**config.mk**
```make
export PLATFORM = ihp-sg13g2
export DESIGN_NAME = bcd_alu_host
export DESIGN_NICKNAME = d
export VERILOG_FILES = /design/src/rtl/bcd_alu_pkg.sv /design/src/rtl/bcd_host_shreg.sv /design/src/rtl/bcd_alu_host.sv
export SDC_FILE = /design/constraint.sdc
export NUM_CORES = 1
export LEC_CHECK = 0
export ABC_AREA = 1
export BUFFER_PORTS_ARGS = -buffer_cell sg13g2_buf_1
export CAP_MARGIN = 20
export CELL_PAD_IN_SITES_DETAIL_PLACEMENT = 0
export CELL_PAD_IN_SITES_GLOBAL_PLACEMENT = 1
export CORE_MARGIN = 20
export CORE_UTILIZATION = 35
export CTS_CLUSTER_SIZE = 8
export DETAILED_ROUTE_END_ITERATION = 6
export PLACE_DENSITY_LB_ADDON = 0.25
export REMOVE_ABC_BUFFERS = 1
export SETUP_SLACK_MARGIN = 0.02
export SLEW_MARGIN = 0
export SYNTH_ARGS = -nofsm -noshare
export SYNTH_HDL_FRONTEND = slang
export SYNTH_SLANG_ARGS = --single-unit
```
**constraint.sdc**
```tcl
create_clock -name clk -period 1.1 [get_ports clk]
set_clock_uncertainty 0.1 [all_clocks]
set_input_delay 0.165 -clock clk [delete_from_list [all_inputs] [get_ports clk]]
set_output_delay 0.165 -clock clk [all_outputs]
set_load 0.01 [all_outputs]
```
**src/rtl/bcd_alu_pkg.sv**
```systemverilog
// Shared types and constants for the serial BCD ALU host front end.
package bcd_alu_pkg;

    localparam int FRAME_BITS = 33;
    localparam int RES_BITS   = 20;

    typedef logic [15:0] bcd_operand_t;

    typedef enum logic [2:0] {
        ST_IDLE = 3'd0,
        ST_SEND = 3'd1,
        ST_WAIT = 3'd2,
        ST_RECV = 3'd3,
        ST_DONE = 3'd4
    } host_state_e;

    function automatic logic bcd_digit_ok(input logic [3:0] d);
        return (d <= 4'd9);
    endfunction

endpackage

```
**src/rtl/bcd_host_shreg.sv**
```systemverilog
// Loadable LSB-first shift register; serial data enters at the MSB and
// leaves at bit 0.
module bcd_host_shreg
    import bcd_alu_pkg::*;
#(
    parameter int W = 8
) (
    input  logic         clk,
    input  logic         rst,
    input  logic         load,
    input  logic         shift,
    input  logic         sin,
    input  logic [W-1:0] load_val,
    output logic [W-1:0] q
);

    logic [W-1:0] sr_q;
    logic [W-1:0] sr_d;

    // Load wins over shift.
    always_comb begin
        sr_d = sr_q;
        if (load) begin
            sr_d = load_val;
        end else if (shift) begin
            sr_d = {sin, sr_q[W-1:1]};
        end else begin
            sr_d = sr_q;
        end
    end

    // Register update.
    always_ff @(posedge clk or negedge rst) begin
        if (!rst) begin
            sr_q <= '0;
        end else begin
            sr_q <= sr_d;
        end
    end

    assign q = sr_q;

endmodule

```
**src/rtl/bcd_alu_host.sv**
```systemverilog
// Serial front end for the BCD ALU: sends a 33-bit operand frame, waits,
// then collects the 20-bit result. Define BCD_HOST_CHECK_EN to reject
// operands containing non-BCD digits.
module bcd_alu_host #(
    parameter int N_DIGITS = 4,
    parameter int RES_BITS = 20,
    parameter int RESP_DLY = 2
) (
    input  logic                  clk,
    input  logic                  rst,
    input  logic                  start,
    input  logic [4*N_DIGITS-1:0] op_a,
    input  logic [4*N_DIGITS-1:0] op_b,
    input  logic                  sub,
    output logic                  busy,
    output logic                  done,
    output logic [RES_BITS-1:0]   res,
    output logic                  err,
    output logic                  ser_en,
    output logic                  ser_out,
    input  logic                  ser_in
);
    import bcd_alu_pkg::*;

    localparam int OP_W  = 4 * N_DIGITS;
    localparam int FRM_W = 2 * OP_W + 1;
    localparam logic [5:0] SEND_LAST = 6'(FRM_W - 1);
    localparam logic [5:0] RECV_LAST = 6'(RES_BITS - 1);
    localparam logic [5:0] WAIT_LAST = 6'((RESP_DLY > 0) ? RESP_DLY - 1 : 0);

    host_state_e         state_q, state_d;
    logic [5:0]          cnt_q, cnt_d;
    logic                busy_q, busy_d;
    logic                done_q, done_d;
    logic                err_q, err_d;
    logic                ser_en_q, ser_en_d;
    logic                ser_out_q, ser_out_d;
    logic [RES_BITS-1:0] res_q, res_d;

    logic                tx_load_s, tx_shift_s, rx_shift_s, bad_s;
    logic [FRM_W-1:0]    frame_s, tx_q;
    logic [RES_BITS-1:0] rx_q;
    logic                tx_unused_s, rx_unused_s;

    assign frame_s = {sub, op_b, op_a};

`ifdef BCD_HOST_CHECK_EN
    // Flag any operand nibble outside 0..9.
    always_comb begin
        bad_s = 1'b0;
        for (int i = 0; i < N_DIGITS; i++) begin
            if (!bcd_digit_ok(op_a[4*i +: 4]) || !bcd_digit_ok(op_b[4*i +: 4])) begin
                bad_s = 1'b1;
            end else begin
                bad_s = bad_s;
            end
        end
    end
`else
    assign bad_s = 1'b0;
`endif

    // Bit 0 goes straight to ser_out at acceptance, so the transmitter holds
    // the frame pre-shifted by one and its bit 0 is always the next bit due.
    bcd_host_shreg #(.W(FRM_W)) u_tx (
        .clk      (clk),
        .rst      (rst),
        .load     (tx_load_s),
        .shift    (tx_shift_s),
        .sin      (1'b0),
        .load_val ({1'b0, frame_s[FRM_W-1:1]}),
        .q        (tx_q)
    );

    bcd_host_shreg #(.W(RES_BITS)) u_rx (
        .clk      (clk),
        .rst      (rst),
        .load     (1'b0),
        .shift    (rx_shift_s),
        .sin      (ser_in),
        .load_val ('0),
        .q        (rx_q)
    );

    assign tx_unused_s = ^tx_q[FRM_W-1:1];
    assign rx_unused_s = rx_q[0];

    // Transaction sequencing; cnt_q counts down the remaining cycles of a phase.
    always_comb begin
        state_d    = state_q;
        cnt_d      = cnt_q;
        busy_d     = busy_q;
        done_d     = 1'b0;
        err_d      = err_q;
        ser_en_d   = 1'b0;
        ser_out_d  = 1'b0;
        res_d      = res_q;
        tx_load_s  = 1'b0;
        tx_shift_s = 1'b0;
        rx_shift_s = 1'b0;
        case (state_q)
            ST_IDLE: begin
                if (start) begin
                    busy_d = 1'b1;
                    err_d  = bad_s;
                    if (bad_s) begin
                        state_d = ST_DONE;
                        done_d  = 1'b1;
                    end else begin
                        state_d   = ST_SEND;
                        cnt_d     = SEND_LAST;
                        ser_en_d  = 1'b1;
                        ser_out_d = frame_s[0];
                        tx_load_s = 1'b1;
                    end
                end else begin
                    state_d = ST_IDLE;
                end
            end
            ST_SEND: begin
                if (cnt_q == 6'd0) begin
                    state_d = (RESP_DLY > 0) ? ST_WAIT : ST_RECV;
                    cnt_d   = (RESP_DLY > 0) ? WAIT_LAST : RECV_LAST;
                end else begin
                    cnt_d      = cnt_q - 6'd1;
                    ser_en_d   = 1'b1;
                    ser_out_d  = tx_q[0];
                    tx_shift_s = 1'b1;
                end
            end
            ST_WAIT: begin
                if (cnt_q == 6'd0) begin
                    state_d = ST_RECV;
                    cnt_d   = RECV_LAST;
                end else begin
                    cnt_d = cnt_q - 6'd1;
                end
            end
            ST_RECV: begin
                rx_shift_s = 1'b1;
                if (cnt_q == 6'd0) begin
                    state_d = ST_DONE;
                    done_d  = 1'b1;
                    res_d   = {ser_in, rx_q[RES_BITS-1:1]};
                end else begin
                    cnt_d = cnt_q - 6'd1;
                end
            end
            ST_DONE: begin
                state_d = ST_IDLE;
                busy_d  = 1'b0;
            end
            default: begin
                state_d = ST_IDLE;
                busy_d  = 1'b0;
            end
        endcase
    end

    // State and output registers.
    always_ff @(posedge clk or negedge rst) begin
        if (!rst) begin
            state_q   <= ST_IDLE;
            cnt_q     <= 6'd0;
            busy_q    <= 1'b0;
            done_q    <= 1'b0;
            err_q     <= 1'b0;
            ser_en_q  <= 1'b0;
            ser_out_q <= 1'b0;
            res_q     <= '0;
        end else begin
            state_q   <= state_d;
            cnt_q     <= cnt_d;
            busy_q    <= busy_d;
            done_q    <= done_d;
            err_q     <= err_d;
            ser_en_q  <= ser_en_d;
            ser_out_q <= ser_out_d;
            res_q     <= res_d;
        end
    end

    assign busy    = busy_q;
    assign done    = done_q;
    assign err     = err_q;
    assign ser_en  = ser_en_q;
    assign ser_out = ser_out_q;
    assign res     = res_q;

endmodule
```
Yosys cells after proc, flatten, opt, wreduce, memory -nomap -nowiden
Cells that the tools add are included.
{ "totals": {"regBits": 86, "inputBits": 37, "output_inout_bits": 25} }
{ "op_classes": {"n_addsub": 1, "eq_ne": 8, "muxes": 25, "bitwise_logic": 1, "reduce_logical": 9} }
{ "ops": {"columns": ["op", "count"], "rows": [
  ["33-bit two-way mux", 2],
  ["6-bit two-way mux", 4],
  ["6-bit case mux with 4 select lines", 1],
  ["3-bit case mux with 4 select lines", 1],
  ["1-bit two-way mux", 11],
  ["2-bit inequality test (second input constant)", 5],
  ["3-bit two-way mux", 3],
  ["3-bit by 2-bit equality test with 1-bit output (second input constant)", 2],
  ["6-bit zero test", 1],
  ["1-bit case mux with 2 select lines", 3],
  ["3-bit AND reduction", 2],
  ["6-bit by 1-bit subtractor with 6-bit output (second input constant)", 1],
  ["2-bit AND reduction", 2],
  ["4-bit nonzero test", 1],
  ["3-bit by 1-bit equality test with 1-bit output (second input constant)", 1],
  ["3-bit zero test", 1],
  ["3-bit OR reduction", 1],
  ["2-bit nonzero test", 1],
  ["1-bit NOT", 1]
]} }

Logic depth before layout (Yosys ltp)
Gate-level depths: netlist of the first run.
{ "depth": {"ltp_word": 5, "depth_mapped": 8} }

By module
A second synthesis of the first run with hierarchy kept.
{ "hier_totals": {"cells_unflattened": 414, "area_unflattened_um2": 7357.4} }
{ "modules_own_cells": {"columns": ["mod", "instances", "cells_each", "area_each_um2", "seq_area_each_um2"], "rows": [
  ["bcd_host_shreg at u_tx", 1, 181, 2924.8, 1616.6],
  ["bcd_alu_host", 1, 123, 2596.4, 1616.6],
  ["bcd_host_shreg at u_rx", 1, 110, 1836.2, 979.8]
]} }

Worst setup path after synthesis of the first run
Ideal clock, no wire load.
{ "synth_path": {"path_kind": "flip-flop to flip-flop", "start": "register cnt_q[1]", "end": "register res_q[0] (netlist: res[0])", "setup_time_ns": 0.122, "arrival_ns": 0.958, "required_ns": 0.878, "path_slack_ns": -0.080, "path_stages_with_launch": 6, "n_path_buf": 1, "period_less_slack_ns": 1.180, "path_cell_list": "dfrbpq_1 > nor2_1 > nand4_1 > nor3_2 > buf_2 > mux2_1"} }
{ "synth_via": {"elab_chain_cells": 2} }
{ "synth_rtl": {"columns": ["element", "line_no", "source"], "rows": [
  ["start: declaration", "bcd_alu_host.sv:32", "logic [5:0] cnt_q, cnt_d;"],
  ["start signal: assignment", "bcd_alu_host.sv:173", "cnt_q <= cnt_d;"],
  ["6-bit zero test", "bcd_alu_host.sv:141", "if (cnt_q == 6'd0) begin"],
  ["2-bit AND reduction (no source line)", null, null],
  ["end signal: assignment", "bcd_alu_host.sv:179", "res_q <= res_d;"],
  ["end: declaration", "bcd_alu_host.sv:38", "logic [RES_BITS-1:0] res_q, res_d;"]
]} }
No other way between the ends.
A chain may end at the register's enable or synchronous reset.

Final worst setup path of the first run
{ "layout_path": {"start": "register cnt_q[0]", "end": "register res_q[17] (netlist: res[17])"} }
Same word-level chain as after synthesis.

==> flow_summary.json, run 1 <==
{
  "required_ns": 1.22,
  "outcome": "complete, but fails checks",
  "ys_warn_count": 1,
  "place_ws_ns": -0.1336,
  "layout-drive-gt1-share": 0.2795,
  "synth_seq_cells": 84,
  "final.setup.tns_ns": -2.485,
  "rows": 35,
  "grt_pass1_wl_mm": 21.19,
  "die_h_um": 177.9,
  "max_slew.worst_pin.slew_ns": 0.2300,
  "p_leak_nw": 598.4,
  "viasPerCell": 5.293,
  "wl_per_cell_um": 22.33,
  "seq_power_share": 0.500,
  "layout_setup_ws_ns": -0.07694,
  "vias": 3144,
  "violations": "max-fanout violations, negative setup slack",
  "slew_violations": 0,
  "critPathKind": "reg2reg",
  "num_tap_cells": 0,
  "antenna_found_initial": 0,
  "p_int_mw": 8.941,
  "clock-sinks": 84,
  "cts_tree": "built",
  "timing.final.crit_share": 1.070,
  "slew_headroom": 0.9083,
  "fmax_mhz": 849.7,
  "clockRootBuffer": "buf_4",
  "ys_seq_area_frac": 0.6184,
  "antennaDiodeCount": 0,
  "power_frac_clock": 0.164,
  "yosysTopAreaCell": "dfrbpq_1",
  "syn_to_final_growth_pct": 48.83,
  "start_util": 0.3664,
  "grt_pass1_vias": 3434,
  "drtIter0Drc": 111,
  "numCtsBuffers": 17,
  "core_area_um2": 18160,
  "insertion_delay_ns": 0.34,
  "clk_pin_slew_ns": 0.04,
  "die_area_um2": 31650,
  "firstDrtPassIters": 4,
  "die_x_um": 177.9,
  "track_usage": 0.05882,
  "drv_fanout": 1,
  "pwr-share-comb": 0.337,
  "rsz0062_at_grt": "true",
  "final_nets": 621,
  "gp_congestion": 0.4818,
  "antenna_left": 0,
  "p_sw_mw": 3.061,
  "p_per_area_nw_per_um2": 1212,
  "drc_errors": 0,
  "hold_viol": 0,
  "utilization": 0.5454,
  "synth_cell_types": 20,
  "synth.area.top_cells": "dfrbpq_1 62%, nand2_1 11%, a22oi_1 4.6%",
  "htreeDepth": 4,
  "hpwl_mm": 9.202,
  "worstPathArrival_ns": 1.30,
  "grt-ovfl-total": 0,
  "finalSetupViolations": 55,
  "ir_drop_v": 0.02179,
  "cap_violations": 0,
  "end_kind": "flip-flop",
  "power.total_mw": 12.00,
  "port_buffers": 60,
  "hp-class": "in2reg",
  "swShare": 0.2550,
  "netlist.area_leader.share": 0.6184,
  "syn_inst": 397,
  "grt_max_degree": 17,
  "cts_buffer_depth": 2,
  "crit_fanout": 8,
  "syn_area_um2": 6655,
  "start_kind": "flip-flop",
  "post-route-min-period_ns": 1.177,
  "routed_wl_mm": 13.26,
  "hold_slack_ns": 0.01758,
  "num_io_pins": 62,
  "avgSynthCellArea_um2": 16.76
}
## cells in the mapped netlist, drive strengths merged
| cell | instances |
|---|---|
| a21o | 1 |
| xnor2 | 2 |
| nand2 | 100 |
| dfrbpq | 84 |
| nor2b | 30 |
| inv | 33 |
| nand2b | 3 |
| nor3 | 3 |
| mux2 | 1 |
| nor2 | 29 |
| nand3 | 9 |
| buf | 22 |
| o21ai | 28 |
| nand4 | 2 |
| a21oi | 21 |
| tielo | 1 |
| a22oi | 28 |
## worst paths after layout
kind,from,to,slack [ns],cells after the start
setup / recovery,cnt_q[0],res[17],-0.08,9
hold / removal,start,busy,0.02,4
setup reg to reg,cnt_q[0],res[17],-0.08,9
hold reg to reg,u_tx.q[2],u_tx.q[2],0.19,2
max in group asynchronous,rst,u_tx.q[27],0.54,3
min in group asynchronous,rst,res[13],0.06,2
## final cells by class
cell class,count,area (um2)
Tie cell,1,7.258
Fill cell,1004,8257
Sequential cell,84,4121
Clock buffer,17,391.9
Inverter,33,192.3
Clock inverter,12,65.32
Multi-Input combinational cell,257,2556
Timing Repair Buffer,190,2571
## power groups by stage
| stage | Combinational (mW) | Clock (mW) | Sequential (mW) |
|---|---|---|---|
| global placement | 2.81 | 0 | 5.95 |
| CTS | 3.65 | 2.02 | 5.97 |
| detailed placement | 2.84 | 0 | 5.97 |
| global route | 4.42 | 2.13 | 6.08 |
| finish | 4.04 | 1.96 | 6.00 |
| floorplan | 1.51 | 0 | 5.95 |
## sequential cells by signal, indices dropped and copies added (netlist names)
name and count:
ser_en 1, res 20, state_q 3, cnt_q 6, busy 1, u_tx.q 32, u_rx.q 19, done 1
ser_out 1
## cells in the final DEF (no fill, tap or decap)
cell type and instances:
dfrbpq_1 81, nor2b_2 2, a21oi_1 5, xnor2_1 2, buf_2 18, buf_16 17, nand2_1 50, nor3_1 1
nand2b_1 3, tielo 1, dfrbpq_2 3, nand3_1 9, buf_4 2, a21oi_2 16, dlygate4sd3_1 34, buf_8 28
inv_4 2, inv_2 1, nand4_1 2, o21ai_1 28, nor2b_1 28, a21o_1 1, nand2_2 50, buf_1 108
a22oi_1 28, mux2_1 1, inv_1 42, nor2_2 25, nor3_2 2, nor2_1 4
## routing by layer
metal,routed length (um),vias to the layer above,GRT usage
Metal5,6,-,0
Metal4,73,2,0.0002887
Metal3,5339,27,0.08821
Metal2,7844,1368,0.1546
Metal1,-,1747,-
## worst max-delay path: stages, from the launching register on
cell and delay [ns]:
dfrbpq_2 0.19, nor2_2 0.06, nand4_1 0.13, buf_2 0.12, nor3_2 0.10, buf_8 0.12, buf_16 0.09, buf_16 0.08
nor2_2 0.03, a21oi_2 0.05
## kinds of logic (layout without fill, tap and decap cells)
family          count (synthesis)  count (layout)  share of synthesized area
simple gates                  176             176                     0.2070
flops                          84              84                     0.6184
compound gates                 78              78                     0.1144
buf+inv                        55             252                    0.05208
xor+xnor                        2               2                   0.004363
other cells                     1               1                   0.001091
mux                             1               1                   0.002727
## metrics by stage
stage / instances / area [um2]
2_1_floorplan: 375 / 6488
3_3_place_gp: 518 / 7786
3_5_place_dp: 518 / 7786
4_1_cts: 591 / 9458
5_1_grt: 594 / 9905
6_report: 594 / 9905
## what timing repair did
| action | 4_1_cts | 5_1_grt |
|---|---|---|
| setup buffers | 13 | 4 |
| hold buffers | 34 | 0 |
| pin swaps | 10 | 11 |
| endpoints found under the hold margin | 36 | 0 |
| setup endpoints to repair | 65 | 82 |
| cloned | 0 | 0 |
| resized for setup | 93 | 66 |
(Power assumes the default switching activity.)
==> inputs of run 2 (changes only) <==
- clock period: 1.1 -> 1.4 ns (I/O delays scaled with it)
==> run 2 against run 1 <==
Effect of this change: the run ends with max-fanout violations unresolved; hold slack worse by 0.0033 ns; setup slack better by 0.21 ns; cell area down 14%; combinational power down 51%; routed wire length down 9.8%; non-clock buffer count down 42; register-to-register slack better by 0.21 ns; first-iteration DRC count down 13%; sequential share of layout area up 7.0 points.
==> flow_summary.json, run 2 (synthesis results as in run 1) <==
{
  "outcome": "complete, but fails checks",
  "violations": "max-fanout violations",
  "num_tap_cells": 0,
  "layout-drive-gt1-share": 0.07609,
  "ir_drop_v": 0.02728,
  "power.total_mw": 8.142,
  "holdPathEnd": "u_tx.q[9]",
  "start_util": 0.3664,
  "p_leak_nw": 653.1,
  "reg2reg_depth": 9,
  "numCtsBuffers": 17,
  "drv_fanout": 1,
  "insertion_delay_ns": 0.34,
  "r2r_end": "res[8]",
  "layout_setup_ws_ns": 0.1354,
  "cts_tree": "built",
  "antennaDiodeCount": 0,
  "layout_common_cells": "100 x nand2_1, 95 x buf_1, 82 x dfrbpq_1",
  "grt_pass1_wl_mm": 19.12,
  "metal4_usage": 0,
  "firstDrtPassIters": 4,
  "busiest_layer": "Metal2",
  "crit_top_cell": "buf_8",
  "port_buffers": 60,
  "slew_headroom": 0.8812,
  "rsz0062_at_grt": "false",
  "die_x_um": 177.9,
  "finalSetupViolations": 0,
  "path_cells": "nor2_2 > nand4_1 > buf_2 > nor3_2 > buf_8 > buf_8 > buf_8 > nor2_1 > a21oi_1",
  "htreeDepth": 4,
  "critPathKind": "reg2reg",
  "wl_per_cell_um": 21.68,
  "clk_pin_slew_ns": 0.03,
  "core_area_um2": 18160,
  "fillers": 1097,
  "whs_path_depth": 3,
  "antenna_found_initial": 0,
  "cap_violations": 0,
  "r2r_start": "cnt_q[1]",
  "start_kind": "flip-flop",
  "fmax_mhz": 790.8,
  "crit_family": "buffers and inverters",
  "end_kind": "flip-flop",
  "grt_max_degree": 17,
  "die_h_um": 177.9,
  "hpwl_mm": 8.858,
  "place_ws_ns": 0.1104,
  "use_metal2": 0.1341,
  "cts_buffer_depth": 2,
  "routed_wl_mm": 11.97,
  "crit_fanout": 8,
  "layout_commonest_cell": "nand2_1",
  "gp_congestion": 0.4855,
  "slew_violations": 0,
  "die_area_um2": 31650,
  "final_nets": 579,
  "clockRootBuffer": "buf_4",
  "rows": 35,
  "track_usage": 0.05343,
  "hp-start": "op_a[10]",
  "viasPerCell": 5.384,
  "worstSetupStartpoint": "cnt_q[1]",
  "critPathMaxStageDelay_ns": 0.20,
  "antenna_left": 0,
  "slowest_stage": "dfrbpq_2",
  "num_io_pins": 62,
  "grt_pass1_vias": 3154,
  "worstPathArrival_ns": 1.37,
  "grt_util_metal3": 0.08522,
  "drtIter0Drc": 97,
  "largest_register_ff_count": 32,
  "timing.final.crit_share": 0.9033,
  "drc_errors": 0,
  "syn_to_final_growth_pct": 27.26,
  "post-route-min-period_ns": 1.265,
  "cp.buffers_inverters": 4,
  "ff2ff_setup_slack_ns": 0.14,
  "max_slew.worst_pin.slew_ns": 0.2979,
  "p_per_area_nw_per_um2": 961.3,
  "clock-sinks": 84,
  "grt-ovfl-total": 0,
  "vias": 2972,
  "required_ns": 1.51,
  "hp-class": "in2reg",
  "hold_viol": 0
}
## run 2: cell types whose count changed in the layout (fill, tap and decap cells not counted), moves of 3 or more
cell	before	now
a21oi_1	5	21
a21oi_2	16	0
buf_1	108	95
buf_16	17	0
buf_2	18	12
buf_8	28	23
inv_1	42	45
nand2_1	50	100
nand2_2	50	0
nor2_1	4	27
nor2_2	25	2
## run 2: worst reg2reg max path: stages (launching register included)
cell      delay [ns]
dfrbpq_2        0.20
nor2_2          0.07
nand4_1         0.14
buf_2           0.13
nor3_2          0.15
buf_8           0.12
buf_8           0.08
buf_8           0.07
nor2_1          0.03
a21oi_1         0.06
## run 2: final cells by class
type                    instances  area (um2)  area share
repair buffers                148        1517      0.1791
flip-flops and latches         84        4119      0.4863
clock buffers                  17       391.9     0.04627
inverters                      33       179.6     0.02121
tie cells                       1       7.258   0.0008569
multi-input cells             257        2190      0.2586
clock inverters                12       65.32    0.007712
## run 2: metrics by stage
stage                     setup TNS, ns  std cells    util  hold slack (ns)  cell area [um2]
after floorplan                  -57.47        375       -           0.1679             6488
after global placement                0        487  0.4094           0.1781             7435
after detailed placement              0        487  0.4094           0.1814             7435
after CTS                             0        549  0.4642        0.0004065             8432
after global routing                  0        552  0.4663          0.03661             8470
final                                 0        552  0.4663          0.01427             8470
## run 2: how the worst max path moves through the flow
stage | endpoint | slack [ns] | cells past startpoint
2_1_floorplan | u_tx.q[0] | -1.04 | 6
3_3_place_gp | u_tx.q[16] | 0.11 | 7
3_5_place_dp | u_tx.q[9] | 0.11 | 7
4_1_cts | u_tx.q[9] | 0.09 | 7
5_1_grt | res[10] | 0.02 | 9
6_report | res[8] | 0.14 | 9
## run 2: power breakdown
part           internal [mW]  switching (mW)  total, mW
Sequential              4.41           0.239       4.65
Combinational          0.871            1.10       1.97
Clock                  0.887           0.633       1.52
## run 2: what timing repair did
| item | 4_1_cts | 5_1_grt |
|---|---|---|
| setup buffers | 0 | 3 |
| endpoints found under the setup margin | 0 | 23 |
| endpoints found under the hold margin | 34 | 0 |
| hold buffers | 33 | 0 |
| gates resized for setup | 0 | 8 |
## run 2: routing by layer
metal,vias up,wire length (um),part of all wire
Metal1,1661,-,-
Metal2,1289,6709,0.56
Metal3,22,5161,0.43
Metal4,0,99,0.0083
Metal5,-,0,0
==> inputs of run 3 (changes only) <==
- ABC_AREA: 1 -> 0
- CORE_UTILIZATION: 35 -> 40
==> run 3 against run 2 <==
Effect of this change: the flow still finishes with violations (max-fanout violations); sequential cell count did not move; area after synthesis increased by 9.2%; first-iteration DRC count increased by 26%; setup slack worse by 0.035 ns; core utilization up 5.4 points; non-clock buffer count up 15; synthesized cell count rose by 1.0%; routed wire length increased by 13%; clock-buffer cell count is the same; final cell count increased by 1.3%; critical endpoint is now u_tx.q[28]; largest power group unchanged; highest routed layer unchanged.
==> flow_summary.json, run 3 <==
{
  "htreeDepth": 4,
  "critPathKind": "in2reg",
  "layout_common_cells": "108 x buf_1, 84 x dfrbpq_1, 78 x inv_1",
  "p_per_area_nw_per_um2": 1049,
  "track_usage": 0.06113,
  "grt_pass1_vias": 3455,
  "viasPerCell": 5.809,
  "drv_fanout": 1,
  "drtIter0Drc": 122,
  "syn_to_final_growth_pct": 23.65,
  "syn_area_um2": 7265,
  "port_buffers": 60,
  "start_util": 0.4206,
  "hold_viol": 0,
  "power_frac_clock": 0.163,
  "wl_metal2_mm": 7.416,
  "die_area_um2": 30540,
  "ys_top_cells_by_count": "84 x dfrbpq_1, 66 x inv_1, 41 x mux2_1, 37 x o21ai_1, 35 x a21oi_1",
  "antennaDiodeCount": 0,
  "ir_drop_v": 0.007803,
  "end_kind": "flip-flop",
  "die_h_um": 174.8,
  "antenna_found_initial": 0,
  "layout_commonest_cell": "buf_1",
  "yosysTopAreaCell": "dfrbpq_1",
  "max_slew.worst_pin.slew_ns": 0.2384,
  "final.setup.tns_ns": 0,
  "cts_buffer_depth": 2,
  "pwr-share-comb": 0.293,
  "metal4_length_um": 86,
  "crit_fanout": 8,
  "vias": 3247,
  "critPathMaxStageDelay_ns": 0.35,
  "outcome": "complete, but fails checks",
  "violations": "max-fanout violations",
  "clk_pin_slew_ns": 0.04,
  "num_tap_cells": 0,
  "num_io_pins": 62,
  "post-route-min-period_ns": 1.299,
  "clockRootBuffer": "buf_4",
  "syn_inst": 401,
  "grt_max_degree": 17,
  "cap_violations": 0,
  "required_ns": 1.51,
  "finalSetupViolations": 0,
  "wl_per_cell_um": 24.19,
  "insertion_delay_ns": 0.33,
  "netlist.area_leader.share": 0.5665,
  "routed_wl_mm": 13.52,
  "cts_tree": "built",
  "ys_warn_count": 1,
  "seq_power_share": 0.544,
  "antenna_left": 0,
  "crit_top_cell": "buf_2",
  "power.total_mw": 9.422,
  "layout-drive-gt1-share": 0.08050,
  "clock-sinks": 84,
  "fmax_mhz": 769.7,
  "slowest_stage": "dlygate4sd3_1",
  "synth_cell_types": 32,
  "rows": 34,
  "die_x_um": 174.8,
  "gp_congestion": 0.4907,
  "grt-ovfl-total": 0,
  "slew_headroom": 0.9049,
  "path_cells": "dlygate4sd3_1 > buf_1 > inv_1 > nor4_2 > buf_2 > buf_2 > buf_2 > buf_1 > a22oi_1",
  "slew_violations": 0,
  "avgSynthCellArea_um2": 18.12,
  "synth.area.top_cells": "dfrbpq_1 57%, mux2_1 10%, inv_1 4.9%",
  "yosysMostFrequentCell": "dfrbpq_1",
  "start_kind": "input port",
  "hp-class": "reg2reg",
  "hpwl_mm": 9.931,
  "numCtsBuffers": 17,
  "worstPathArrival_ns": 1.41,
  "ys_seq_area_frac": 0.5665,
  "swShare": 0.2621,
  "final_nets": 586,
  "grt_pass1_wl_mm": 21.77,
  "largest_register_ff_count": 32,
  "timing.final.crit_share": 0.9281,
  "firstDrtPassIters": 4,
  "core_area_um2": 17270,
  "rsz0062_at_grt": "false",
  "p_leak_nw": 569.7,
  "drc_errors": 0,
  "synth_seq_cells": 84,
  "p_int_mw": 6.952,
  "p_sw_mw": 2.469,
  "synth_ff_type": "dfrbpq_1",
  "metal3_wirelength_mm": 6.020
}
run 3: area by class of cell:
| class | instances | area, um2 |
|---|---|---|
| timing repair buffer | 163 | 1586 |
| fill | 994 | 8290 |
| clock inverter | 12 | 65.32 |
| clock buffer | 17 | 391.9 |
| inverter | 66 | 359.3 |
| sequential | 84 | 4115 |
| multi-input combinational | 216 | 2459 |
| tie | 1 | 7.258 |
run 3: final timing paths:
path                       startpoint  slack, ns          to  depth (start not counted)
max in group asynchronous         rst       0.74   u_tx.q[3]                          3
max                             start       0.10  u_tx.q[28]                          9
min                              busy       0.18        busy                          2
min in group asynchronous         rst       0.21   u_tx.q[9]                          2
min reg2reg                      busy       0.18        busy                          2
max reg2reg                  cnt_q[3]       0.12   u_tx.q[4]                          7
run 3: worst max-delay path, delay by kind of cell:
kind | cells | cell delay, ns
AOI/OAI and AO/OA | 1 | 0.06
and+or+nand+nor | 1 | 0.14
buffers and inverters | 7 | 1.00
run 3: layer usage:
layer	share of wire	global-route usage	vias up
Metal1	-	-	1736
Metal2	0.55	0.1533	1484
Metal3	0.45	0.09759	27
Metal4	0.0064	0	0
Metal5	0	0	-
run 3: power groups by stage:
stage | registers, mW | clock network (mW) | logic (mW)
2_1_floorplan | 5.15 | 0 | 1.74
3_3_place_gp | 5.14 | 0 | 2.61
6_report | 5.13 | 1.53 | 2.76
4_1_cts | 5.14 | 1.57 | 2.74
5_1_grt | 5.21 | 1.67 | 3.10
3_5_place_dp | 5.17 | 0 | 2.66
run 3: cell families after synthesis:
family / Yosys count / synth area share
other: 1 / 0.0009992
multiplexers: 41 / 0.1024
flip-flops: 84 / 0.5665
AO/OA/AOI/OAI: 108 / 0.1450
XOR/XNOR: 1 / 0.001998
buffers and inverters: 100 / 0.09492
AND/OR/NAND/NOR: 66 / 0.08818
run 3: timing repair:
| item | 4_1_cts | 5_1_grt |
|---|---|---|
| setup buffers | 0 | 2 |
| gates resized for setup | 0 | 5 |
| endpoints found under the hold margin | 36 | 0 |
| endpoints found under the setup margin | 0 | 30 |
| hold buffers | 35 | 0 |
run 3: stage by stage:
| step | instance area [um2] | worst slack, ns | hold slack (ns) | instances | utilization |
|---|---|---|---|---|---|
| finish | 8983 | 0.1007 | 0.1817 | 559 | 0.5201 |
| CTS | 8956 | 0.03507 | 0.1836 | 557 | 0.5185 |
| detailed placement | 7927 | 0.04698 | 0.1738 | 493 | 0.4589 |
| global route | 8983 | 0.02101 | 0.2102 | 559 | 0.5201 |
| floorplan | 6935 | -0.9603 | 0.1772 | 367 | - |
| global placement | 7920 | 0.1065 | 0.1755 | 492 | 0.4585 |
